--- src/rtl/fft_in_framer_pkg.sv ---
// fft_in_framer_pkg: shared widths, ldn limits, framing states and sign-bit helper.
package fft_in_framer_pkg;
  localparam int MAN_W = 16;
  localparam int EXP_W = 6;
  localparam int SH_W = $clog2(MAN_W);
  localparam int CNT_W = 11;
  localparam logic [3:0] LDN_MIN = 4'd2;
  localparam logic [3:0] LDN_MAX = 4'd11;
  typedef enum logic {IDLE, RUN} state_t;
  function automatic logic [3:0] clamp_ldn(input logic [3:0] l);
    return l < LDN_MIN ? LDN_MIN : l > LDN_MAX ? LDN_MAX : l;
  endfunction
  // count of bits below the MSB that still equal the sign bit
  function automatic logic [SH_W-1:0] sign_bits(input logic [MAN_W-1:0] x);
    logic run;
    run = 1'b1;
    sign_bits = '0;
    for (int i = MAN_W - 2; i >= 0; i--) begin
      run = run & (x[i] == x[MAN_W-1]);
      sign_bits = sign_bits + SH_W'(run);
    end
  endfunction
endpackage

--- src/rtl/fft_in_framer_if.sv ---
// fft_in_framer_if: raw sample stream in, normalised block-floating-point stream out.
interface fft_in_framer_if #(parameter int IN_WIDTH = 16);
  import fft_in_framer_pkg::*;
  logic din_val;
  logic din_sop;
  logic signed [IN_WIDTH-1:0] din_real;
  logic signed [IN_WIDTH-1:0] din_imag;
  logic [3:0] ldn_req;
  logic block_sync;
  logic stage_sync;
  logic data_val;
  logic signed [MAN_W-1:0] data_real;
  logic signed [MAN_W-1:0] data_imag;
  logic signed [EXP_W-1:0] data_exp;
  logic [3:0] ldn_rg;
  logic sync_err;
  modport master(
    output din_val, din_sop, din_real, din_imag, ldn_req,
    input block_sync, stage_sync, data_val, data_real, data_imag, data_exp, ldn_rg, sync_err
  );
  modport slave(
    input din_val, din_sop, din_real, din_imag, ldn_req,
    output block_sync, stage_sync, data_val, data_real, data_imag, data_exp, ldn_rg, sync_err
  );
endinterface

--- src/rtl/fft_in_framer_lsd_norm.sv ---
// fft_lsd_norm: common leading-sign normalisation of one complex sample.
module fft_lsd_norm
  import fft_in_framer_pkg::*;
(
  input  logic signed [MAN_W-1:0] re,
  input  logic signed [MAN_W-1:0] im,
  output logic signed [MAN_W-1:0] re_n,
  output logic signed [MAN_W-1:0] im_n,
  output logic signed [EXP_W-1:0] ex
);
  logic [SH_W-1:0] sr, si, s;
  always_comb begin
    sr = sign_bits(re);
    si = sign_bits(im);
    s = sr < si ? sr : si;
    re_n = re <<< s;
    im_n = im <<< s;
    ex = (re == '0 && im == '0) ? '0 : -EXP_W'(s);
  end
endmodule

--- src/rtl/fft_in_framer.sv ---
// fft_in_framer: frames a complex sample stream into 2^ldn blocks and normalises each sample.
module fft_in_framer
  import fft_in_framer_pkg::*;
(
  input logic clk_sys,
  input logic rst_sys,
  fft_in_framer_if.slave bus
);
  state_t state, state_nx;
  logic [CNT_W-1:0] cnt, cnt_nx, idx;
  logic [3:0] ldn_lat, ldn_nx, ldn1;
  logic restart, acc, last, v1, f1, e1;
  logic signed [MAN_W-1:0] re1, im1, re_n, im_n;
  logic signed [EXP_W-1:0] ex_n;
  // a sop always restarts the block; in RUN it means the previous block was cut short
  always_comb begin
    restart = bus.din_val & bus.din_sop;
    acc = bus.din_val & (restart | state == RUN);
    ldn_nx = restart ? clamp_ldn(bus.ldn_req) : ldn_lat;
    idx = restart ? '0 : cnt;
    last = idx == CNT_W'((12'd1 << ldn_nx) - 12'd1);
    state_nx = acc ? (last ? IDLE : RUN) : state;
    cnt_nx = acc ? (last ? '0 : idx + CNT_W'(1)) : cnt;
  end
  always_ff @(posedge clk_sys or posedge rst_sys) begin
    if (rst_sys) begin
      state <= IDLE;
      cnt <= '0;
      ldn_lat <= LDN_MIN;
      v1 <= 1'b0;
      f1 <= 1'b0;
      e1 <= 1'b0;
      ldn1 <= LDN_MIN;
      re1 <= '0;
      im1 <= '0;
    end else begin
      state <= state_nx;
      cnt <= cnt_nx;
      ldn_lat <= ldn_nx;
      v1 <= acc;
      f1 <= restart;
      e1 <= restart & (state == RUN);
      if (acc) begin
        re1 <= MAN_W'(bus.din_real);
        im1 <= MAN_W'(bus.din_imag);
        ldn1 <= ldn_nx;
      end
    end
  end
  fft_lsd_norm u_norm (.re(re1), .im(im1), .re_n(re_n), .im_n(im_n), .ex(ex_n));
  always_ff @(posedge clk_sys or posedge rst_sys) begin
    if (rst_sys) begin
      bus.data_val <= 1'b0;
      bus.block_sync <= 1'b0;
      bus.stage_sync <= 1'b0;
      bus.sync_err <= 1'b0;
      bus.data_real <= '0;
      bus.data_imag <= '0;
      bus.data_exp <= '0;
      bus.ldn_rg <= LDN_MIN;
    end else begin
      bus.data_val <= v1;
      bus.block_sync <= f1;
      bus.stage_sync <= f1;
      bus.sync_err <= e1;
      if (v1) begin
        bus.data_real <= re_n;
        bus.data_imag <= im_n;
        bus.data_exp <= ex_n;
        bus.ldn_rg <= ldn1;
      end
    end
  end
endmodule

--- src/flat_wrapper.sv ---
// flat-port wrapper written by rule: the top's interface ports become plain ports
module fft_in_framer_flat import fft_in_framer_pkg::*;
  (clk_sys, rst_sys, bus_din_val, bus_din_sop, bus_din_real, bus_din_imag, bus_ldn_req, bus_block_sync, bus_stage_sync, bus_data_val, bus_data_real, bus_data_imag, bus_data_exp, bus_ldn_rg, bus_sync_err);
  fft_in_framer_if #(.IN_WIDTH(16)) bus_i ();
  input logic clk_sys;
  input logic rst_sys;
  input wire logic [$bits(bus_i.din_val)-1:0] bus_din_val;
  input wire logic [$bits(bus_i.din_sop)-1:0] bus_din_sop;
  input wire logic [$bits(bus_i.din_real)-1:0] bus_din_real;
  input wire logic [$bits(bus_i.din_imag)-1:0] bus_din_imag;
  input wire logic [$bits(bus_i.ldn_req)-1:0] bus_ldn_req;
  output wire logic [$bits(bus_i.block_sync)-1:0] bus_block_sync;
  output wire logic [$bits(bus_i.stage_sync)-1:0] bus_stage_sync;
  output wire logic [$bits(bus_i.data_val)-1:0] bus_data_val;
  output wire logic [$bits(bus_i.data_real)-1:0] bus_data_real;
  output wire logic [$bits(bus_i.data_imag)-1:0] bus_data_imag;
  output wire logic [$bits(bus_i.data_exp)-1:0] bus_data_exp;
  output wire logic [$bits(bus_i.ldn_rg)-1:0] bus_ldn_rg;
  output wire logic [$bits(bus_i.sync_err)-1:0] bus_sync_err;
  assign bus_i.din_val = bus_din_val;
  assign bus_i.din_sop = bus_din_sop;
  assign bus_i.din_real = bus_din_real;
  assign bus_i.din_imag = bus_din_imag;
  assign bus_i.ldn_req = bus_ldn_req;
  assign bus_block_sync = bus_i.block_sync;
  assign bus_stage_sync = bus_i.stage_sync;
  assign bus_data_val = bus_i.data_val;
  assign bus_data_real = bus_i.data_real;
  assign bus_data_imag = bus_i.data_imag;
  assign bus_data_exp = bus_i.data_exp;
  assign bus_ldn_rg = bus_i.ldn_rg;
  assign bus_sync_err = bus_i.sync_err;
  fft_in_framer u_core (.clk_sys(clk_sys), .rst_sys(rst_sys), .bus(bus_i));
endmodule
--- config.mk ---
export PLATFORM = ihp-sg13g2
export DESIGN_NAME = fft_in_framer_flat
export DESIGN_NICKNAME = d
export VERILOG_FILES = /design/src/rtl/fft_in_framer_pkg.sv /design/src/rtl/fft_in_framer_if.sv /design/src/rtl/fft_in_framer_lsd_norm.sv /design/src/rtl/fft_in_framer.sv /design/src/flat_wrapper.sv
export SDC_FILE = /design/constraint.sdc
export NUM_CORES = 1
export LEC_CHECK = 0
export BUFFER_PORTS_ARGS = -buffer_cell sg13g2_buf_1
export CORE_UTILIZATION = 45
export DETAILED_ROUTE_END_ITERATION = 7
export MAX_ROUTING_LAYER = Metal4
export SLEW_MARGIN = 15
export SYNTH_ARGS = -nofsm -noshare
export SYNTH_HDL_FRONTEND = slang
export SYNTH_HIERARCHICAL = 1
export SYNTH_SLANG_ARGS = --single-unit
--- constraint.sdc ---
create_clock -name clk_sys -period 3 [get_ports clk_sys]
set_input_delay 0.6 -clock clk_sys [delete_from_list [all_inputs] [get_ports clk_sys]]
set_output_delay 0.6 -clock clk_sys [all_outputs]
set_load 0.02 [all_outputs]
==> impl_metrics.csv, run 1 <==
group,metric,value,unit
route,postRouteAntennaNets,0,
cts,clkLatencyLatePin,0.31,ns
setup_path,rr_startpoint,"u_core/re1[15]",
sta,hold_ws,0.1940,ns
die,core,0.02802,mm^2
yosys,synthFlopType,"dfrbpq_1",
yosys,ys_top_cells_by_count,"100 x dfrbpq_1, 97 x mux2_1, 51 x nor2_1",
sta,worst_slew_pin_slew,0.5268,ns
sta,period_share,93.55,%
sta,setup_tns,0,ns
layout,drive_gt1_share,4.107,%
yosys,syn_nets,807,
placement,dp_hpwl,20.24,mm
yosys,yosys_warnings,5,
setup_path,worst-path-buf-inv,3,
global_routing,grt_pass1_vias,6156,
cts,hold_buffers,0,
setup_path,arrival,3.00,ns
layout,n_antenna_cell,0,
yosys,synth_cell_types,38,
route,vias,6031,
setup_path,critPathMaxFanout,8,
setup_path,max_stage_delay,0.23,ns
die,die_area,0.04157,mm^2
yosys,synth_seq_cells,100,
sta,slew_headroom,78.99,%
yosys,yosysTopAreaCellShare,38.17,%
route,drt-vias-per-instance,6.694,
route,wl_per_cell,28.09,um
yosys,synth_area_per_cell,16.74,um^2
setup_path,crit_start,"u_core/re1[15]",
sta,max_freq,356.3,MHz
setup_path,cp_top_family,"simple AND/OR/NAND/NOR gates",
sta,layout_min_cycle_time,2.807,ns
placement,place_congestion,0.6184,
global_routing,grt-ovfl-total,0,
die,start_util,45.81,%
yosys,yosysMostFrequentCell,"dfrbpq_1",
route,drcViolationCount,0,
cts,cts.clk_slew.worst_paths,0.03,ns
route,wl_metal2,12.46,mm
global_routing,grt_start_max_net_pins,17,
setup_path,crit_type,"register to register",
pwr,leakage,946.0,nW
die,fp.dieH,203.9,um
min_path,hold_start,"u_core/e1",
route,routed_wirelength,25.31,mm
placement,dp_cells,872,
min_path,hold_class,"register to register",
pwr,ir_drop,8.427,mV
setup_path,cp-end-kind,"register",
die,tapCellCount,0,
run_status,status,"complete, but fails checks",
setup_path,cp.required,3.20,ns
placement,portBuffers,85,
placement,preCtsSetupSlack,0.1737,ns
layout,finalNetCount,931,
layout,fillers,1602,
layout,area_growth,10.22,%
yosys,synth.cell_area,0.01284,mm^2
cts,cts-root-buf,"buf_8",
cts,cts_buffers,17,
die,die_width,203.9,um
layout,finalNonFillerCells,901,
global_routing,antenna_found_initial,0,
yosys,synthCells,767,
route,dr.first_iter.drc_count,520,
pwr,fin_total_pwr,5.323,mW
die,rows,44,
route,dr.pass1.iters,5,
global_routing,grt_usage,11.34,%
sta,setup_violations,0,
route,wl_metal4,777,um
die,ioPinCount,86,
global_routing,grt_first_pass_wirelength,39.78,mm
sta,worst_slack,0.1934,ns
yosys,yosys.area.top_type,"dfrbpq_1",
sta,fin_skew,0.02335,ns
pwr,power_density,376.2,mW/mm^2
run,maxCapViolCount,0,
setup_path,startpoint_type,"register",
route,wl_metal3,12.07,mm
yosys,ys_seq_area_share,38.17,%
cts,cts_buffer_depth,2,
sta,grt_setup_unrepaired,"no",
cts,ctsHtreeMaxLevel,4,
cts,clock-sinks,100,
setup_path,crit_chain,"buf_1, buf_1, nand3_1, a21oi_1, nand2b_1, a221oi_1, or3_1, a221oi_1, o21ai_1, and2_2, buf_1, mux2_1, mux2_1, mux4_1, mux2_1",
yosys,synth_area_leaders,"dfrbpq_1 38%, mux2_1 14%, mux4_1 6.2%",
sta,drv_fanout,1,
sta,maxSlewViolCount,0,
sta,hold_violations,0,
run_status,violations,"max-fanout violations",
setup_path,slowest_stage,"dfrbpq_1",
cts,cts_tree,"done",
-- layout by cell type, fill, tap and decap left out, types with 5 or more instances in the layout --
master    count
buf_2         5
or2_1         8
nand2_1      48
nor2_1       51
a221oi_1     19
o21ai_1      44
a21o_1       15
mux4_1       21
buf_16       16
or3_1         7
nor3_1       17
nand3_1      33
inv_1        37
nor2b_1      13
xor2_1        5
a22oi_1      28
buf_1       177
mux2_1       97
dfrbpq_1    100
and3_1       16
nand2b_1     19
a21oi_1      36
nand4_1      19
nor4_1       11
and2_1       27
-- flip-flops by register name, indices dropped and copies added (netlist names), 4 cells and up --
| signal | flops |
|---|---|
| u_core/bus.data_imag | 16 |
| u_core/bus.data_real | 16 |
| u_core/im1 | 16 |
| u_core/re1 | 16 |
| u_core/cnt | 11 |
| u_core/bus.data_exp | 6 |
| u_core/bus.ldn_rg | 4 |
| u_core/ldn1 | 4 |
| u_core/ldn_lat | 4 |
-- cell type report --
type | count | area, um^2 | share of cell area [%]
Multi-Input combinational cell | 564 | 6962 | 49.20
Sequential cell | 100 | 4899 | 34.62
Timing Repair Buffer | 182 | 1330 | 9.400
Clock buffer | 17 | 749.3 | 5.296
Inverter | 26 | 143.3 | 1.013
Clock inverter | 12 | 65.32 | 0.4617
-- cells by family (layout without fill, tap and decap cells) --
| kind of cell | count (synthesis) | in the layout | share of synthesized area [%] |
|---|---|---|---|
| compound gates | 142 | 142 | 11.65 |
| xor+xnor | 9 | 9 | 1.018 |
| buf+inv | 103 | 237 | 7.605 |
| flops | 100 | 100 | 38.17 |
| mux | 118 | 118 | 19.95 |
| simple gates | 295 | 295 | 21.61 |
-- worst reg2reg max path: stages (launching register included) --
cell,delay (ns)
dfrbpq_1,0.23
buf_1,0.15
buf_1,0.19
nand3_1,0.14
a21oi_1,0.15
nand2b_1,0.21
a221oi_1,0.21
or3_1,0.14
a221oi_1,0.08
o21ai_1,0.15
and2_2,0.23
buf_1,0.17
mux2_1,0.23
mux2_1,0.13
mux4_1,0.19
mux2_1,0.11
-- power breakdown --
part	internal [mW]	switching, mW	total (mW)
sequential	2.29	0.191	2.48
clock	0.811	0.410	1.22
combinational	0.789	0.829	1.62
-- metal layers --
layer	global-route usage [%]	up-vias	part of all wire, %
Metal3	13.92	143	48
Metal1	-	3134	-
Metal4	0.09637	0	3.1
Metal2	19.22	2754	49
Metal5	-	-	0
-- final timing paths --
check | end | slack (ns) | cells past startpoint
worst max-delay path | u_core/bus.data_real[12] | 0.19 | 15
worst min-delay path | u_core/bus.sync_err | 0.19 | 0
worst max register to register | u_core/bus.data_real[12] | 0.19 | 15
worst min register to register | u_core/bus.sync_err | 0.19 | 0
max in group asynchronous | u_core/bus.data_imag[8] | 1.65 | 5
min in group asynchronous | u_core/bus.data_val | 0.60 | 2
-- metrics by stage --
step                util, %  cell area, um^2
floorplan                 -            12840
global placement      47.58            13330
detailed placement    47.58            13330
CTS                   50.49            14150
global route          50.49            14150
finish                50.49            14150
-- what timing repair did --
item,in CTS,in global routing
setup buffers,0,0
resized for setup,0,1
endpoints found under the hold margin,0,0
endpoints found under the setup margin,0,5
Power figures use the tool's default switching activity.
==> run 2, diff against run 1 <==
Settings changed: ABC_AREA set to 1, CAP_MARGIN set to 30, GPL_TIMING_DRIVEN set to 0.
==> impl_metrics.csv, run 2 <==
group,metric,value,unit
route,drcViolationCount,0,
layout,final_util,56.41,%
global_routing,grt_pass1_vias,6488,
die,rows,43,
route,wl_per_cell,26.57,um
yosys,yosysTopAreaCellShare,39.58,%
yosys,synthFlopType,"dfrbpq_1",
sta,hold_ws,0.1921,ns
sta,period_share,95.66,%
yosys,synth_area_leaders,"dfrbpq_1 40%, nand2_1 11%, mux2_1 11%",
layout,ff_latch_area,0.004906,mm^2
layout,fillers,1507,
yosys,ys_seq_area_share,39.58,%
global_routing,antenna_found_initial,0,
sta,slew_headroom,86.49,%
die,fp.dieH,200.8,um
setup_path,crit_type,"register to register",
setup_path,startpoint_type,"register",
yosys,yosys_warnings,5,
run_status,violations,"max-fanout violations",
yosys,synth_cell_types,35,
yosys,ys_top_cells_by_count,"194 x nand2_1, 132 x nand3_1, 100 x dfrbpq_1",
layout,final_common_cell,"buf_1",
global_routing,grt-ovfl-total,0,
cts,cts_buffers,17,
route,dr.first_iter.drc_count,390,
die,ioPinCount,86,
sta,grt_setup_unrepaired,"yes",
pwr,power_density,446.9,mW/mm^2
layout,area_growth,22.33,%
setup_path,cp.required,3.19,ns
placement,dp_hpwl,22.36,mm
run_status,status,"complete, but fails checks",
sta,max_freq,348.5,MHz
yosys,synthCells,874,
min_path,hold_class,"register to register",
cts,clock-sinks,100,
run,maxCapViolCount,0,
layout,drive_gt1_share,16.45,%
route,routed_wirelength,28.91,mm
global_routing,grt_start_max_net_pins,17,
route,dr.pass1.iters,5,
placement,dpl-instance-area,0.01338,mm^2
layout,finalNonFillerCells,1088,
sta,worst_slew_pin_slew,0.3389,ns
placement,place_congestion,0.6205,
route,vias,6536,
die,tapCellCount,0,
yosys,synth_seq_cells,100,
yosys,yosys.area.top_type,"dfrbpq_1",
pwr,fin_total_pwr,6.766,mW
sta,setup_violations,0,
cts,cts_tree,"done",
die,core,0.02684,mm^2
layout,final_cell_mix,"183 x buf_1, 180 x nand2_1, 132 x nand3_1",
sta,layout_min_cycle_time,2.870,ns
die,die_area,0.04034,mm^2
sta,hold_violations,0,
yosys,syn_nets,914,
sta,worst_slack,0.1302,ns
layout,n_antenna_cell,0,
yosys,synth.cell_area,0.01238,mm^2
pwr,ir_drop,10.00,mV
route,postRouteAntennaNets,0,
cts,cts_buffer_depth,2,
route,drt-vias-per-instance,6.007,
sta,maxSlewViolCount,0,
layout,finalNetCount,1118,
setup_path,r2r_slack,0.13,ns
pwr,leakage,828.2,nW
setup_path,cp-end-kind,"register",
die,start_util,46.11,%
cts,clkLatencyLatePin,0.30,ns
die,die_width,200.8,um
sta,fin_skew,0.006096,ns
layout,stdcell_area,0.01514,mm^2
global_routing,grt_usage,12.97,%
layout,multi_input_area,0.006541,mm^2
setup_path,arrival,3.06,ns
cts,cts.clk_slew.worst_paths,0.03,ns
placement,preCtsSetupSlack,-0.5071,ns
cts,ctsHtreeMaxLevel,4,
sta,setup_tns,0,ns
sta,drv_fanout,1,
yosys,synth_area_per_cell,14.16,um^2
global_routing,grt_first_pass_wirelength,43.19,mm
setup_path,critPathMaxFanout,8,
cts,cts-root-buf,"buf_8",
placement,portBuffers,85,
placement,dp_cells,1013,
yosys,yosysMostFrequentCell,"nand2_1",
run 2: cell types whose count changed in the layout (fill, tap and decap cells not counted), moves of 19 or more:
| cell | previous run | this run |
|---|---|---|
| nand2_1 | 48 | 180 |
| o21ai_1 | 44 | 21 |
| nand3_1 | 33 | 132 |
| nand2_2 | 4 | 57 |
| a22oi_1 | 28 | 1 |
| and2_1 | 27 | 1 |
| a221oi_1 | 19 | 0 |
| mux4_1 | 21 | 0 |
| mux2_1 | 97 | 73 |
| nor2_2 | 2 | 29 |
| inv_1 | 37 | 85 |
run 2: where the power goes:
| part | switching, mW | internal [mW] |
|---|---|---|
| clock | 0.425 | 0.811 |
| sequential | 0.170 | 2.32 |
| combinational | 1.61 | 1.43 |
run 2: worst max-delay path: stages, from the launching register on:
cell and delay [ns]:
dfrbpq_2 0.25, nand3_1 0.12, o21ai_1 0.22, nand2_2 0.11, nor2_2 0.11, nand3_1 0.13
nor2_2 0.09, nand2b_2 0.11, nor2_2 0.03, o21ai_1 0.17, buf_1 0.12, a22oi_1 0.07
nand2_2 0.06, nand2_2 0.13, buf_1 0.10, nand2_1 0.04, nand2_2 0.05, buf_8 0.08
buf_8 0.08, buf_8 0.08, nand2_1 0.05, nand3_1 0.15, nand3_1 0.08, nand2_1 0.08
nor2_2 0.08, nor2_2 0.05, mux2_1 0.10
run 2: area by class of cell:
type                    count  area share [%]
multi-input cells         647           43.20
flip-flops and latches    100           32.41
repair buffers            186           11.59
clock buffers              17           4.950
plain buffers              48           4.530
inverters                  78           2.888
clock inverters            12          0.4314
run 2: per-layer routing:
layer   up-vias  wire, um  global-route usage, %
Metal1     3353         -                      -
Metal5        -         0                      -
Metal4        0      1279                0.06637
Metal2     2967     13870                  21.21
Metal3      216     13750                  16.63
run 2: what timing repair did:
action                                  in CTS  in global routing
hold buffers                                 0                  0
endpoints found under the setup margin      35                 35
setup buffers                                9                 38
cloned                                       0                  0
resized for setup                           19                 87
pin swaps                                    9                 48
run 2: final timing paths:
kind | start | end | cells past startpoint
max in group asynchronous | rst_sys | u_core/bus.data_imag[11] | 7
max reg2reg | u_core/re1[15] | u_core/bus.data_real[13] | 26
min in group asynchronous | rst_sys | u_core/im1[15] | 4
max | u_core/re1[15] | u_core/bus.data_real[13] | 26
min | u_core/e1 | u_core/bus.sync_err | 0
min reg2reg | u_core/e1 | u_core/bus.sync_err | 0
run 2: cell families after synthesis:
kind of cell	synth area share, %
flip-flops	39.58
AND/OR/NAND/NOR	34.31
XOR/XNOR	2.228
AO/OA/AOI/OAI	4.530
multiplexers	10.70
buffers and inverters	8.650
==> run 3, diff against run 2 <==
Settings changed: BUFFER_PORTS_ARGS -buffer_cell sg13g2_buf_1 to -buffer_cell sg13g2_buf_2, CAP_MARGIN 30 to unset.
==> impl_metrics.csv, run 3 (same netlist as run 2, synthesis figures left out) <==
group,metric,value,unit
run_status,status,"complete, but fails checks",
run_status,violations,"max-fanout violations",
route,drcViolationCount,0,
layout,stdcell_area,0.01507,mm^2
placement,dp_cells,1012,
layout,final_cell_mix,"190 x nand2_1, 132 x nand3_1, 102 x buf_2",
placement,place_congestion,0.6172,
sta,hold_violations,0,
pwr,power_density,439.4,mW/mm^2
sta,worst_slew_pin_slew,0.3520,ns
setup_path,rr_endpoint,"u_core/bus.data_imag[6]",
layout,final_util,56.15,%
setup_path,cp-end-kind,"register",
global_routing,antenna_found_initial,0,
setup_path,max_stage_delay,0.21,ns
pwr,leakage,836.0,nW
global_routing,grt-ovfl-total,0,
global_routing,grt_first_pass_wirelength,42.99,mm
sta,grt_setup_unrepaired,"yes",
die,die_area,0.04034,mm^2
global_routing,grt_pass1_vias,6435,
pwr,ir_drop,23.22,mV
min_path,holdPathEnd,"u_core/bus.sync_err",
route,wl_metal2,14.16,mm
die,start_util,46.11,%
sta,drv_fanout,1,
global_routing,grt_start_max_net_pins,17,
setup_path,slowest_stage,"dfrbpq_2",
sta,layout_min_cycle_time,2.813,ns
sta,maxSlewViolCount,0,
global_routing,grt_usage,13.01,%
min_path,hold-path-cell-count,0,
route,vias,6394,
cts,clock-sinks,100,
min_path,hold_start,"u_core/e1",
sta,setup_violations,0,
setup_path,crit_type,"register to register",
die,core,0.02684,mm^2
sta,hold_ws,0.1936,ns
route,wl_metal4,709,um
placement,dpl-instance-area,0.01353,mm^2
layout,n_antenna_cell,0,
layout,final_common_cell,"nand2_1",
route,postRouteAntennaNets,0,
sta,slew_headroom,85.96,%
setup_path,r2r_slack,0.19,ns
route,dr.pass1.iters,5,
setup_path,critPathMaxFanout,8,
cts,ctsHtreeMaxLevel,4,
die,fp.dieH,200.8,um
layout,area_growth,21.77,%
setup_path,r2r_cells,29,
layout,multi_input_area,0.006506,mm^2
placement,dp_hpwl,22.27,mm
setup_path,startpoint_type,"register",
min_path,hold_class,"register to register",
layout,fillers,1511,
die,ioPinCount,86,
cts,clkLatencyLatePin,0.31,ns
layout,finalNonFillerCells,1086,
route,dr.first_iter.drc_count,392,
setup_path,cpMostUsedCell,"nand2_2",
route,routed_wirelength,28.67,mm
sta,fin_skew,0.01020,ns
cts,cts_tree,"done",
setup_path,rr_startpoint,"u_core/im1[15]",
cts,cts_buffer_depth,2,
sta,max_freq,355.5,MHz
die,tapCellCount,0,
setup_path,cp.required,3.19,ns
layout,drive_gt1_share,23.20,%
run,maxCapViolCount,0,
route,wl_per_cell,26.40,um
sta,period_share,93.76,%
cts,cts.clk_slew.worst_paths,0.03,ns
layout,ff_latch_area,0.004906,mm^2
route,drt-vias-per-instance,5.888,
layout,finalNetCount,1116,
route,wl_metal3,13.81,mm
setup_path,arrival,3.00,ns
cts,cts-root-buf,"buf_8",
placement,portBuffers,85,
die,rows,43,
die,die_width,200.8,um
cts,cts_buffers,17,
==> run 3: cell count changes in the layout (fill, tap and decap cells not counted), sizes merged <==
cell  delta
buf      -2
==> run 3: final cells by class <==
| type | instances | area share [%] |
|---|---|---|
| plain buffers | 49 | 4.250 |
| inverters | 78 | 2.902 |
| repair buffers | 183 | 11.71 |
| clock buffers | 17 | 4.972 |
| flip-flops and latches | 100 | 32.55 |
| multi-input cells | 647 | 43.17 |
| clock inverters | 12 | 0.4334 |
==> run 3: report_power, final <==
part           total (mW)  switching [mW]  internal, mW
clock                1.24           0.431         0.811
combinational        2.89            1.54          1.35
sequential           2.49           0.174          2.32
total                6.62            2.14          4.48
==> run 3: layer usage <==
metal	vias up	share of wire, %	GRT usage (%)
Metal3	137	48	16.51
Metal5	-	0	-
Metal4	0	2.5	0.09956
Metal2	2901	49	21.45
Metal1	3356	-	-
==> run 3: worst max path at each step <==
stage / startpoint / end / slack, ns / cells past startpoint
CTS: u_core/re1[15] / u_core/bus.data_imag[13] / 0.0006 / 29
finish: u_core/im1[15] / u_core/bus.data_imag[6] / 0.19 / 29
floorplan: rst_sys / u_core/bus.data_exp[0] / 0.47 / 1
detailed placement: u_core/im1[15] / u_core/bus.data_imag[7] / -0.49 / 30
global route: u_core/re1[9] / u_core/bus.data_imag[13] / -0.09 / 27
global placement: rst_sys / u_core/bus.ldn_rg[0] / -0.29 / 2
==> run 3: timing repair <==
action / 4_1_cts / 5_1_grt
endpoints found under the setup margin: 32 / 35
setup buffers: 10 / 35
resized for setup: 17 / 60
hold buffers: 0 / 0
pin swaps: 10 / 42
==> run 3: stage by stage <==
stage          power (mW)  TNS, ns  setup slack, ns
3_5_place_dp        5.013   -11.74          -0.4934
3_3_place_gp        4.936   -24.37          -0.2905
2_1_floorplan       4.245        0           0.4704
5_1_grt             6.972  -0.3648         -0.08562
6_report            6.622        0           0.1873
4_1_cts             6.326        0        0.0005633
==> run 3: worst max-delay path, delay by kind of cell, from the launching register on <==
kind,cells,cell delay [ns]
flops,1,0.21
buf+inv,9,0.91
compound gates,1,0.09
mux,1,0.09
simple gates,18,1.43
